### src/rtl/ram_port_arbiter.sv
// Two-requester arbiter sharing a single RAM port, with lock-based ownership
// bounded by MAX_HOLD while the other requester waits.
module ram_port_arbiter #(
    parameter int unsigned ADDR_WIDTH = 8,
    parameter int unsigned DATA_WIDTH = 32,
    parameter int unsigned MAX_HOLD   = 4
) (
    input  logic                  clk,
    input  logic                  rst,
    input  logic                  r0_req,
    input  logic                  r0_we,
    input  logic                  r0_lock,
    input  logic [ADDR_WIDTH-1:0] r0_addr,
    input  logic [DATA_WIDTH-1:0] r0_wdata,
    output logic                  r0_gnt,
    output logic                  r0_rvalid,
    output logic [DATA_WIDTH-1:0] r0_rdata,
    input  logic                  r1_req,
    input  logic                  r1_we,
    input  logic                  r1_lock,
    input  logic [ADDR_WIDTH-1:0] r1_addr,
    input  logic [DATA_WIDTH-1:0] r1_wdata,
    output logic                  r1_gnt,
    output logic                  r1_rvalid,
    output logic [DATA_WIDTH-1:0] r1_rdata,
    output logic                  mem_en,
    output logic                  mem_we,
    output logic [ADDR_WIDTH-1:0] mem_addr,
    output logic [DATA_WIDTH-1:0] mem_wdata,
    input  logic [DATA_WIDTH-1:0] mem_rdata
);

    localparam int unsigned HOLD_W = $clog2(MAX_HOLD) + 1;
    localparam int unsigned INC_W  = HOLD_W + 1;

    typedef enum logic [1:0] {
        IDLE = 2'd0,
        OWN0 = 2'd1,
        OWN1 = 2'd2
    } state_t;

    state_t              state_q;
    state_t              state_d;
    logic                last_gnt_q;
    logic                last_gnt_d;
    logic [HOLD_W-1:0]   hold_q;
    logic [HOLD_W-1:0]   hold_d;
    logic                rvalid0_q;
    logic                rvalid1_q;
    logic [DATA_WIDTH-1:0] rdata0_q;
    logic [DATA_WIDTH-1:0] rdata1_q;

    logic              g0;
    logic              g1;
    logic              gnt_lock;
    logic              other_req;
    state_t            own_state;
    logic [INC_W-1:0]  hold_inc;

    // Grant selection: owner first, then single requester, then round-robin.
    always_comb begin
        g0 = 1'b0;
        g1 = 1'b0;
        if (!rst) begin
            if (state_q == OWN0 && r0_req) begin
                g0 = 1'b1;
            end else if (state_q == OWN1 && r1_req) begin
                g1 = 1'b1;
            end else if (r0_req && !r1_req) begin
                g0 = 1'b1;
            end else if (r1_req && !r0_req) begin
                g1 = 1'b1;
            end else if (r0_req && r1_req) begin
                g0 = last_gnt_q;
                g1 = !last_gnt_q;
            end
        end
    end

    // Next ownership state and hold accounting.
    always_comb begin
        state_d    = IDLE;
        hold_d     = '0;
        last_gnt_d = last_gnt_q;
        gnt_lock   = g0 ? r0_lock : r1_lock;
        other_req  = g0 ? r1_req : r0_req;
        own_state  = g0 ? OWN0 : OWN1;
        hold_inc   = INC_W'({1'b0, hold_q}) + INC_W'(1);
        if (g0 || g1) begin
            last_gnt_d = g1;
            if (gnt_lock) begin
                if (!other_req) begin
                    state_d = own_state;
                    hold_d  = (hold_inc >= INC_W'(MAX_HOLD)) ? HOLD_W'(MAX_HOLD)
                                                              : HOLD_W'(hold_inc);
                end else if (hold_inc < INC_W'(MAX_HOLD)) begin
                    state_d = own_state;
                    hold_d  = HOLD_W'(hold_inc);
                end
            end
        end
    end

    always_ff @(posedge clk) begin
        if (rst) begin
            state_q    <= IDLE;
            last_gnt_q <= 1'b1;
            hold_q     <= '0;
            rvalid0_q  <= 1'b0;
            rvalid1_q  <= 1'b0;
            rdata0_q   <= '0;
            rdata1_q   <= '0;
        end else begin
            state_q    <= state_d;
            last_gnt_q <= last_gnt_d;
            hold_q     <= hold_d;
            rvalid0_q  <= g0 && !r0_we;
            rvalid1_q  <= g1 && !r1_we;
            if (g0 && !r0_we) begin
                rdata0_q <= mem_rdata;
            end
            if (g1 && !r1_we) begin
                rdata1_q <= mem_rdata;
            end
        end
    end

    // RAM port mux; zero when idle.
    always_comb begin
        mem_en    = g0 || g1;
        mem_we    = 1'b0;
        mem_addr  = '0;
        mem_wdata = '0;
        if (g0) begin
            mem_we    = r0_we;
            mem_addr  = r0_addr;
            mem_wdata = r0_wdata;
        end else if (g1) begin
            mem_we    = r1_we;
            mem_addr  = r1_addr;
            mem_wdata = r1_wdata;
        end
    end

    // Reset in the cycle after a read must hide that read's response.
    assign r0_gnt    = g0;
    assign r1_gnt    = g1;
    assign r0_rvalid = rvalid0_q && !rst;
    assign r1_rvalid = rvalid1_q && !rst;
    assign r0_rdata  = rst ? '0 : rdata0_q;
    assign r1_rdata  = rst ? '0 : rdata1_q;

endmodule

### config.mk
export PLATFORM = asap7
export DESIGN_NAME = ram_port_arbiter
export DESIGN_NICKNAME = d
export VERILOG_FILES = /design/src/rtl/ram_port_arbiter.sv
export SDC_FILE = /design/constraint.sdc
export NUM_CORES = 1
export LEC_CHECK = 0
export BUFFER_PORTS_ARGS = -buffer_cell BUFx2_ASAP7_75t_R
export CORE_ASPECT_RATIO = 0.6
export CORE_MARGIN = 2
export CORE_UTILIZATION = 47
export CORNER = BC
export CTS_CLUSTER_DIAMETER = 5
export DETAILED_ROUTE_END_ITERATION = 8
export HOLD_SLACK_MARGIN = 15.0
export PLACE_DENSITY = 0.83
export SLEW_MARGIN = 0
export SYNTH_ARGS = -nofsm -noshare
export SYNTH_HDL_FRONTEND = slang
export SYNTH_SLANG_ARGS = --single-unit
### constraint.sdc
# times in ps, capacitances in fF
create_clock -name clk -period 235 [get_ports clk]
set_input_delay 11.75 -clock clk [delete_from_list [all_inputs] [get_ports clk]]
set_output_delay 11.75 -clock clk [all_outputs]
set_load 5 [all_outputs]
# Word level (Yosys, flattened, before mapping)
# Cells that the tools add are included.
dict set report op_classes {
  mul 0
  addsub 1
  n_lt_le_gt_ge 2
  n_eq_ne 2
  n_mux 28
  n_shift 0
  bitwise 2
  reduce_logical 17
  div 0
}
# op n
set ops {}
lappend ops {{$mux W32} 4}
lappend ops {{$mux W1} 16}
lappend ops {{$mux W8} 2}
lappend ops {{$logic_and A1 B1 Y1} 9}
lappend ops {{$mux W3} 3}
lappend ops {{$logic_not A1 Y1} 6}
lappend ops {{$mux W2} 3}
lappend ops {{$add A3 B1 Y4 const B} 1}
lappend ops {{$ge A4 B3 Y1 const B} 1}
lappend ops {{$lt A4 B3 Y1 const B} 1}
lappend ops {{$reduce_or A3 Y1} 1}
lappend ops {{$eq A2 B1 Y1 const B} 1}
lappend ops {{$eq A2 B2 Y1 const B} 1}
lappend ops {{$not A1 Y1} 2}
lappend ops {{$logic_or A1 B1 Y1} 1}
dict set report word_totals {
  latch_bits 0
  ramBits 0
  output_inout_bits 110
  memories 0
  ff_bits 72
  romBits 0
}

# Depth between registers and ports, before layout
# Gate-level depths: netlist (run 1).
dict set report logic_depth {
  word_depth 10
  mapped_depth 6
}

# Worst setup path before layout (run 1)
# Ideal clock, no wire load.
dict set report synth_path {
  path_kind {flip-flop to output port}
  from {register last_gnt_q}
  to {output mem_addr[0]}
  t_arrival_ps 164.3
  t_required_ps 223.2
  slack_ps 58.9
  stages_incl_launch_ff 6
  cell_sequence {DFFHQNx1 INVx3 OR3x2 AND3x4 BUFx6f AO22x1}
}
dict set report synth_between {
  word_cells_on_any_way 15
}
# item line
set synth_lines {}
lappend synth_lines {{start: declaration} 44} ;# logic last_gnt_q;
lappend synth_lines {{start signal: assignment} 115} ;# last_gnt_q <= last_gnt_d;
lappend synth_lines {{$mux W1} 73} ;# end else if (r0_req && r1_req) begin
lappend synth_lines {{$mux W1} 71} ;# end else if (r1_req && !r0_req) begin
lappend synth_lines {{$mux W1} 69} ;# end else if (r0_req && !r1_req) begin
lappend synth_lines {{$mux W1} 67} ;# end else if (state_q == OWN1 && r1_req) begin
lappend synth_lines {{$mux W1} 65} ;# if (state_q == OWN0 && r0_req) begin
lappend synth_lines {{$mux W1} 64} ;# if (!rst) begin
lappend synth_lines {{net r0_gnt} 15} ;# output logic r0_gnt,
lappend synth_lines {{$mux W8} 134} ;# if (g0) begin
lappend synth_lines {{end: declaration} 28} ;# output logic [ADDR_WIDTH-1:0] mem_addr,
# The timed path passes the listed nets, and every way through them passes these cells.

# Final worst setup path (run 1)
dict set report layout_path {
  from {register last_gnt_q}
  to {output mem_wdata[11]}
}
dict set report layout_between {
  elab_chain_len 9
  word_cells_on_any_way 15
}
# item line
set layout_rtl {}
lappend layout_rtl {{$logic_not A1 Y1} 75} ;# g1 = !last_gnt_q;
lappend layout_rtl {{$mux W1} 73}
lappend layout_rtl {{$mux W1} 71}
lappend layout_rtl {{$mux W1} 69}
lappend layout_rtl {{$mux W1} 67}
lappend layout_rtl {{$mux W1} 65}
lappend layout_rtl {{$mux W1} 64}
lappend layout_rtl {{$mux W32} 138} ;# end else if (g1) begin
lappend layout_rtl {{$mux W32 (*)} 134}
lappend layout_rtl {{end: declaration} 29} ;# output logic [DATA_WIDTH-1:0] mem_wdata,
# Every way passes the cells marked *; elsewhere a longest branch is shown, timed or not.

==> results.tsv, run 1 <==
metric	value	unit
r2r_end	rdata1_q[20]	
rsz0062_at_grt	false	
syn_nets	513	
area_growth	50.4	%
synth_cells	393	
wirelength	2.06	mm
row_count	30	
antenna_cells	0	
ant_nets	0	
max_freq	4400	MHz
fill_cells	535	
gp_congestion	0.588	
synth-seq-area-share	39.1	%
finalSetupViolCount	0	
post-cts-setup-buffer-count	0	
min_path_type	in2reg	
vias	5944	
yosysWarnings	1	
worstPathRequired	223	ps
cts_made_buffers	9	
die_h	12.3	um
maxSlewViolCount	0	
start_util	48.3	%
crit_type	reg2out	
cts_tree	done	
ys.flop_type	DFFHQNx1	
ff2ff_setup_slack	30	ps
clk_pin_slew	17	ps
overflow	0	
final-hold-violation-count	0	
clock_latency	46	ps
gr-usage-all-layers	10.8	%
drv_cap	0	
first_global_vias	5492	
hold_depth	5	
io_buffers	229	
yosysMostFrequentCell	DFFHQNx1	
mappedNetlistArea	53.6	um2
route.detailed.drc	0	
clock_sinks	72	
hold_ws	16.0	ps
cp-start-kind	flop	
synth.distinct_cells	26	
crit_path_end	mem_wdata[11]	
vias_per_cell	7.49	
die_w	17.8	um
first_iter_violations	181	
drt_pass1_iterations	4	
cts-root-buf	BUFx4	
synth_largest_area_cell	DFFHQNx1	
cp.arrival	215	ps
peakVddDrop	3.74	mV
wire_per_inst	2.60	um
grt_pass1_wl	3.01	mm
fin_worst_skew	2.18	ps
power_leakage	49.6	nW
tns	0	ps
reg2reg_from	state_q[0]	
layout.nets	849	
path_max_fanout	22	
r2r_cells	4	
cts-htree-levels	3	
hold_start	mem_rdata[25]	
period_needed	227	ps
tightest_slew	145	ps
grt_max_degree	51	
synth_common_cells	DFFHQNx1, NOR2x1, AND5x1	
io_pins	230	
relSlewSlack	54.6	%
startpoint	last_gnt_q	
syn-mean-instance-area	0.136	um2
timing.final.crit_share	96.7	%
worst_setup_path_end_kind	output pin	
drive_gt1_share	60.8	%
place_hpwl	1.45	mm
p_per_area	14500	mW/mm2
synthTopCellsByArea	DFFHQNx1, AND5x1, NOR2x1, AO22x1, AO21x2	
status	complete, no violations	
dieArea	218	um2
synthArstFlopShare	0	%
coreArea	111	um2
clockBufferDepth	2	
synth_top_area_share	39.1	%
ys_seq_elements	72	
-- cells in the final DEF (no fill, tap or decap), types with 2 or more instances in the layout --
cell,synthesis,routed
DFFHQNx1,72,70
AO21x1,28,28
BUFx4f,0,2
AND4x1,2,2
AO22x1,41,41
BUFx12,0,2
OA211x2,4,4
AND2x2,3,3
BUFx4,0,9
INVx1,7,7
NAND2x1,4,4
OR3x2,2,2
DFFHQNx2,0,2
AO21x2,38,38
AND3x1,3,3
AND5x1,64,64
OR5x2,2,2
NOR2x1,66,66
BUFx2,30,362
BUFx3,9,8
AND3x4,2,3
INVx3,2,3
-- per-stage QoR --
| stage | cell area [um2] | util [%] | std cells | total power, mW | worst slack [ps] |
|---|---|---|---|---|---|
| floorplan | 53.6 | - | 393 | 0.705 | 58.9 |
| global placement | 68.9 | 62.0 | 645 | 0.790 | 34.3 |
| detailed placement | 68.9 | 62.0 | 645 | 0.793 | 30.5 |
| CTS | 80.2 | 72.2 | 790 | 1.16 | 0.900 |
| global route | 80.7 | 72.6 | 794 | 1.19 | 0.323 |
| finish | 80.7 | 72.6 | 794 | 1.17 | 7.77 |
-- critical path, stage by stage (launching register included) --
cell      delay (ps)
DFFHQNx2          53
INVx3             10
AO21x1            20
AND3x2            42
AO22x1            21
BUFx2             20
-- routing by layer --
layer | GRT usage [%] | wire [um] | share of wire (%)
M4 | 5.09 | 308 | 15
M6 | 0 | 1 | 0.049
M3 | 20.5 | 915 | 44
M2 | 20.3 | 586 | 28
M5 | 7.78 | 248 | 12
M7 | 0 | 0 | 0
-- cell type report --
| cell class | count | area, um2 | area share (%) |
|---|---|---|---|
| clock buffer | 15 | 1.76 | 2.19 |
| clock inverter | 1 | 0.0729 | 0.0904 |
| inverter | 10 | 0.510 | 0.633 |
| multi-input combinational | 267 | 28.4 | 35.3 |
| sequential | 72 | 21.0 | 26.1 |
| tap | 60 | 1.75 | 2.17 |
| timing repair buffer | 369 | 27.1 | 33.6 |
-- kinds of logic (layout without fill, tap and decap cells) --
kind of cell	count (synthesis)	in the layout	synth area share (%)
and+or+nand+nor	149	151	28.5
AOI/OAI and AO/OA	116	116	24.0
DFF	72	72	39.1
buffers and inverters	56	395	8.40
-- where the power goes --
group          switching, mW  leakage [nW]  internal [mW]
registers             0.0123          11.8          0.494
clock network          0.162          1.45          0.182
logic                  0.169          36.4          0.149
total                  0.343          49.6          0.825
-- flip-flops by register name, summed over array words and instances (netlist names) --
| name | flops |
|---|---|
| rdata0_q | 32 |
| state_q | 2 |
| hold_q | 3 |
| rvalid1_q | 1 |
| last_gnt_q | 1 |
| rvalid0_q | 1 |
| rdata1_q | 32 |
-- timing repair --
action / CTS / global route
cloned: 0 / 2
hold buffers: 129 / 2
resized for setup: 1 / 2
pin swaps: 0 / 2
hold endpoints to repair: 70 / 2
setup endpoints to repair: 23 / 41
-- worst min path at each step --
stage	end	slack [ps]
floorplan	state_q[0]	11
global placement	state_q[0]	25
detailed placement	state_q[0]	25
CTS	rdata0_q[29]	15
global route	rdata0_q[29]	15
finish	rdata0_q[25]	16
Power figures use the tool's default switching activity.
==> inputs of run 2 (changes only) <==
- CELL_PAD_IN_SITES_DETAIL_PLACEMENT: default -> 1
- CELL_PAD_IN_SITES_GLOBAL_PLACEMENT: default -> 1
- CORE_UTILIZATION: 47 -> 35
- PLACE_DENSITY: 0.83 -> default
- PLACE_DENSITY_LB_ADDON: default -> 0.1
==> results.tsv, run 2 (synthesized netlist as in run 1, its figures left out) <==
metric	value	unit	change
path_cells	INVx3 > AO21x1 > AND3x2 > AO22x1 > BUFx2		unchanged
antenna_cells	0		unchanged
row_count	34		was 30
worstPathRequired	223	ps	about the same
gr-usage-all-layers	9.42	%	was 10.8%
start_util	36.7	%	was 48.3%
grt_max_degree	45		was 51
slowest_stage	DFFHQNx2		unchanged
crit_type	reg2out		unchanged
clk_pin_slew	19	ps	was 17 ps
io_pins	230		unchanged
fin_worst_skew	2.48	ps	was 2.18 ps
dieArea	272	um2	was 218 um2
io_buffers	229		unchanged
path_max_fanout	11		was 22
fin_ws	3.95	ps	was 7.77 ps
slowest_delay	55	ps	was 53 ps
die_w	20.0	um	was 17.8 um
max_freq	4330	MHz	was 4400 MHz
wirelength	2.22	mm	was 2.06 mm
fill_cells	1176		was 535
first_iter_violations	103		was 181
cp.arrival	219	ps	was 215 ps
p_per_area	14500	mW/mm2	about the same
vias_per_cell	7.16		was 7.49
place_hpwl	1.56	mm	was 1.45 mm
rsz0062_at_grt	true		was false
grt_pass1_wl	3.22	mm	was 3.01 mm
peakVddDrop	4.46	mV	was 3.74 mV
drive_gt1_share	61.5	%	was 60.8%
clockBufferDepth	2		unchanged
cp-start-kind	flop		unchanged
wire_per_inst	2.72	um	was 2.60 um
gp_congestion	0.559		was 0.588
finalSetupViolCount	0		unchanged
vias	5844		was 5944
drv_cap	0		unchanged
ant_nets	0		unchanged
first_global_vias	5675		was 5492
status	complete, no violations		unchanged
worst_setup_path_end_kind	output pin		unchanged
clock_latency	47	ps	was 46 ps
cts-htree-levels	3		unchanged
cts_tree	done		unchanged
period_needed	231	ps	was 227 ps
final_common_cell	BUFx2		unchanged
hold_ws	16.7	ps	was 16.0 ps
drt_pass1_iterations	4		unchanged
post-cts-setup-buffer-count	0		unchanged
dp_worst_setup_slack	30.9	ps	was 30.5 ps
route.detailed.drc	0		unchanged
power_leakage	51.2	nW	was 49.6 nW
timing.final.crit_share	98.3	%	was 96.7%
min_path_type	in2reg		unchanged
clock_sinks	72		unchanged
overflow	0		unchanged
relSlewSlack	68.1	%	was 54.6%
area_growth	53.6	%	was 50.4%
layout.nets	864		was 849
largestRegisters	rdata0_q x32, rdata1_q x32, hold_q x3		unchanged
tightest_slew	102	ps	was 145 ps
cts-root-buf	BUFx4		unchanged
final-hold-violation-count	0		unchanged
die_h	13.6	um	was 12.3 um
maxSlewViolCount	0		unchanged
final_cell_mix	BUFx2, DFFHQNx1, NOR2x1		unchanged
coreArea	146	um2	was 111 um2
cts_made_buffers	9		unchanged
run 2: cell types whose count changed in the layout (fill, tap and decap cells not counted), sizes merged:
cell	delta
BUF	+11
INV	+2
AND3	+1
run 2: path summary, 6_finish.rpt:
kind / startpoint / to / slack, ps / depth (start not counted)
hold / removal: mem_rdata[23] / rdata1_q[23] / 17 / 5
setup reg to reg: last_gnt_q / rdata0_q[0] / 29 / 6
hold reg to reg: hold_q[1] / hold_q[1] / 50 / 2
setup / recovery: last_gnt_q / mem_addr[4] / 4 / 5
run 2: where the power goes:
group	internal (mW)	switching, mW
registers	0.494	0.0123
clock network	0.194	0.173
logic	0.154	0.170
run 2: metal layers:
layer	vias up	routed length [um]	GRT usage [%]	part of all wire [%]
M7	-	0	0	0
M6	0	0	0	0
M5	0	255	6.40	12
M4	200	337	6.45	15
M3	520	925	16.9	42
M2	2918	698	17.1	31
M1	2206	-	-	-
run 2: stage by stage:
step                instances  area, um2  utilization [%]  total power [mW]  TNS (ps)
floorplan                 393       53.6                -             0.705         0
global placement          656       69.4             47.5             0.794         0
detailed placement        656       69.4             47.5             0.796         0
CTS                       806       81.3             55.6              1.19         0
global route              816       82.4             56.3              1.23     -11.0
finish                    816       82.4             56.3              1.20         0
run 2: area by class of cell:
type | count | area (um2) | area share [%]
flip-flops and latches | 72 | 21.0 | 25.5
repair buffers | 383 | 28.3 | 34.3
inverters | 10 | 0.510 | 0.619
clock inverters | 3 | 0.248 | 0.301
clock buffers | 12 | 1.71 | 2.07
well taps | 68 | 1.98 | 2.41
multi-input cells | 268 | 28.6 | 34.8
run 2: worst max-delay path, delay by kind of cell, from the launching register on:
kind,cells,cell delay [ps]
simple gates,1,37
buf+inv,2,32
compound gates,2,44
flops,1,55
run 2: timing repair:
action | CTS | global route
hold endpoints to repair | 70 | 7
pin swaps | 1 | 3
setup endpoints to repair | 42 | 42
hold buffers | 135 | 7
gates resized for setup | 2 | 9
cloned | 0 | 3
==> inputs of run 3 (changes only) <==
--- a/config.mk
+++ b/config.mk
@@ -7,2 +7,3 @@
 export LEC_CHECK = 0
+export ABC_AREA = 1
 export BUFFER_PORTS_ARGS = -buffer_cell BUFx2_ASAP7_75t_R
@@ -10,5 +11,5 @@
 export CELL_PAD_IN_SITES_GLOBAL_PLACEMENT = 1
-export CORE_ASPECT_RATIO = 0.6
+export CORE_ASPECT_RATIO = 2
 export CORE_MARGIN = 2
-export CORE_UTILIZATION = 35
+export CORE_UTILIZATION = 36
 export CORNER = BC
==> constraint.sdc (replaced) <==
# times in ps, capacitances in fF
create_clock -name clk -period 235 [get_ports clk]
set_input_delay 0 -clock clk [delete_from_list [all_inputs] [get_ports clk]]
set_output_delay 0 -clock clk [all_outputs]
set_load 5 [all_outputs]
==> results.tsv, run 3 <==
metric	value	unit	change
tns	0	ps	unchanged
synthArstFlopShare	0	%	unchanged
start_util	37.1	%	was 36.7%
grt_max_degree	60		was 45
cts-root-buf	BUFx4		unchanged
synth_compound_area_share	25.1	%	was 24.0%
hold_start	r0_req		was mem_rdata[23]
hold_depth	7		was 5
cp.arrival	231	ps	was 219 ps
syn_nets	569		was 513
vias_per_cell	5.88		was 7.16
synth_xor_area_share	0	%	unchanged
rsz0062_at_grt	false		was true
final-hold-violation-count	0		unchanged
area_growth	60.7	%	was 53.6%
worstPathRequired	235	ps	was 223 ps
row_count	66		was 34
gp_congestion	0.582		was 0.559
min_path_type	in2reg		unchanged
coreArea	160	um2	was 146 um2
place_hpwl	1.63	mm	was 1.56 mm
synth_largest_area_cell	DFFHQNx1		unchanged
die_h	22.1	um	was 13.6 um
path_max_fanout	37		was 11
final_cell_mix	BUFx2, DFFHQNx1, NAND2x1		was BUFx2, DFFHQNx1, NOR2x1
yosysWarnings	1		unchanged
drv_cap	0		unchanged
period_needed	230	ps	was 231 ps
wirelength	2.41	mm	was 2.22 mm
synth_comb_area_leader	simple AND/OR/NAND/NOR gates		unchanged
syn-mean-instance-area	0.132	um2	was 0.136 um2
r2r_cells	9		was 6
fin_ws	4.50	ps	was 3.95 ps
mappedNetlistArea	59.2	um2	was 53.6 um2
cp-start-kind	flop		unchanged
synth_top_area_share	35.5	%	was 39.1%
p_comb_share	34.4	%	was 27.1%
grt_pass1_wl	3.32	mm	was 3.22 mm
status	complete, no violations		unchanged
largestRegisters	rdata0_q x32, rdata1_q x32, hold_q x3		unchanged
antenna_cells	0		unchanged
clock_sinks	72		unchanged
drt_pass1_iterations	4		unchanged
p_seq_share	41.3	%	was 42.3%
layout.nets	1003		was 864
clockBufferDepth	2		unchanged
power.internal	838	uW	was 843 uW
first_global_vias	5788		was 5675
drive_gt1_share	54.2	%	was 61.5%
ant_nets	0		unchanged
maxSlewViolCount	0		unchanged
ys_seq_elements	72		unchanged
route.detailed.drc	0		unchanged
synth.distinct_cells	18		was 26
wire_per_inst	2.37	um	was 2.72 um
tightest_slew	132	ps	was 102 ps
reg2reg_from	state_q[1]		was last_gnt_q
holdPathEnd	hold_q[1]		was rdata1_q[23]
first_iter_violations	59		was 103
io_buffers	229		unchanged
fin_worst_skew	2.28	ps	was 2.48 ps
cts_made_buffers	9		unchanged
p_per_area	13100	mW/mm2	was 14500 mW/mm2
dieArea	289	um2	was 272 um2
r2r_end	hold_q[0]		was rdata0_q[0]
clock_latency	46	ps	was 47 ps
yosysMostFrequentCell	DFFHQNx1		unchanged
crit_type	reg2out		unchanged
ff2ff_setup_slack	26	ps	was 29 ps
cts_tree	done		unchanged
relSlewSlack	58.6	%	was 68.1%
worst_setup_path_end_kind	output pin		unchanged
cts-htree-levels	3		unchanged
p_sw_share	33.0	%	was 29.7%
overflow	0		unchanged
synthTopCellsByArea	DFFHQNx1, OAI21x1, NAND2x1, NOR2x1, AO22x1		was DFFHQNx1, AND5x1, NOR2x1, AO22x1, AO21x2
final_common_cell	BUFx2		unchanged
synthAdderAreaFrac	0	%	unchanged
peakVddDrop	4.61	mV	was 4.46 mV
clkPwrFrac	24.3	%	was 30.6%
synth-seq-area-share	35.5	%	was 39.1%
vias	5981		was 5844
timing.final.crit_share	98.1	%	was 98.3%
finalSetupViolCount	0		unchanged
gr-usage-all-layers	9.30	%	was 9.42%
power_leakage	55.5	nW	was 51.2 nW
yosys.area_share.simple	29.8	%	was 28.5%
io_pins	230		unchanged
ys.flop_type	DFFHQNx1		unchanged
clk_pin_slew	16	ps	was 19 ps
fill_cells	1357		was 1176
switchingPower	413	uW	was 355 uW
die_w	13.1	um	was 20.0 um
max_freq	4340	MHz	was 4330 MHz
synth_cells	449		was 393
synth_common_cells	DFFHQNx1, NAND2x1, OAI21x1		was DFFHQNx1, NOR2x1, AND5x1
dp_worst_setup_slack	26.1	ps	was 30.9 ps
-- run 3: changes by cell type after synthesis, sizes merged, moves of 4 or more --
cell / before / now
NAND2: 4 / 73
OAI21: 1 / 68
AND5: 64 / 0
AO21: 66 / 3
INV: 10 / 45
NAND3: 0 / 32
BUF: 46 / 36
AOI21: 1 / 9
AND3: 5 / 0
OA211: 4 / 0
-- run 3: cell type report --
class                           count  area (um2)  area share, %
Sequential cell                    72        21.0           22.1
Inverter                           45        2.01           2.11
Tap cell                          132        3.85           4.05
Clock buffer                       13        1.46           1.53
Timing Repair Buffer              458        34.1           35.8
Multi-Input combinational cell    297        32.8           34.4
-- run 3: worst max path at each step --
stage	startpoint	cells after the start	to
finish	state_q[1]	7	mem_wdata[4]
global route	state_q[1]	7	mem_addr[6]
CTS	state_q[1]	7	mem_addr[6]
detailed placement	state_q[1]	8	rdata1_q[25]
global placement	state_q[1]	8	rdata1_q[28]
floorplan	state_q[1]	8	rdata1_q[22]
-- run 3: cell families (layout without fill, tap and decap cells) --
kind of cell,Yosys count,in the layout
AOI/OAI and AO/OA,123,123
buffers and inverters,81,516
DFF,72,72
and+or+nand+nor,173,174
-- run 3: what timing repair did --
item	CTS	global route
pin swaps	0	1
endpoints found under the setup margin	41	41
setup buffers	1	1
resized for setup	3	6
hold buffers	161	53
hold endpoints to repair	70	28
gates cloned	0	1
-- run 3: worst max-delay path, cell delays in order, from the launching register on --
cell and delay [ps]:
DFFHQNx1 43, INVx2 9, AOI21x1 13, NAND2x2 12, AND2x6 22, BUFx10 20
AO22x1 28, BUFx2 20
-- run 3: per-layer routing --
| metal | routed length [um] | GRT usage, % | share of wire, % | vias up |
|---|---|---|---|---|
| M1 | - | - | - | 2333 |
| M3 | 1210 | 19.9 | 50 | 359 |
| M6 | 0 | 0 | 0 | 0 |
| M5 | 166 | 4.00 | 6.9 | 0 |
| M7 | 0 | 0 | 0 | - |
| M4 | 293 | 4.90 | 12 | 119 |
| M2 | 735 | 16.3 | 31 | 3170 |
-- run 3: power groups by stage --
stage	Sequential [mW]	Clock (mW)	Combinational (mW)
2_1_floorplan	0.532	0	0.234
3_3_place_gp	0.533	0	0.336
3_5_place_dp	0.533	0	0.339
4_1_cts	0.517	0.306	0.403
5_1_grt	0.518	0.318	0.447
6_report	0.517	0.304	0.430
-- run 3: stage by stage --
step / util (%) / total power, mW / area (um2) / cells / hold slack (ps)
2_1_floorplan: - / 0.766 / 59.2 / 449 / -4.07
3_3_place_gp: 48.5 / 0.869 / 77.5 / 787 / 11.2
3_5_place_dp: 48.5 / 0.872 / 77.5 / 787 / 11.2
4_1_cts: 56.9 / 1.23 / 90.9 / 962 / -21.7
5_1_grt: 59.6 / 1.28 / 95.1 / 1017 / 16.8
6_report: 59.6 / 1.25 / 95.1 / 1017 / 17.7
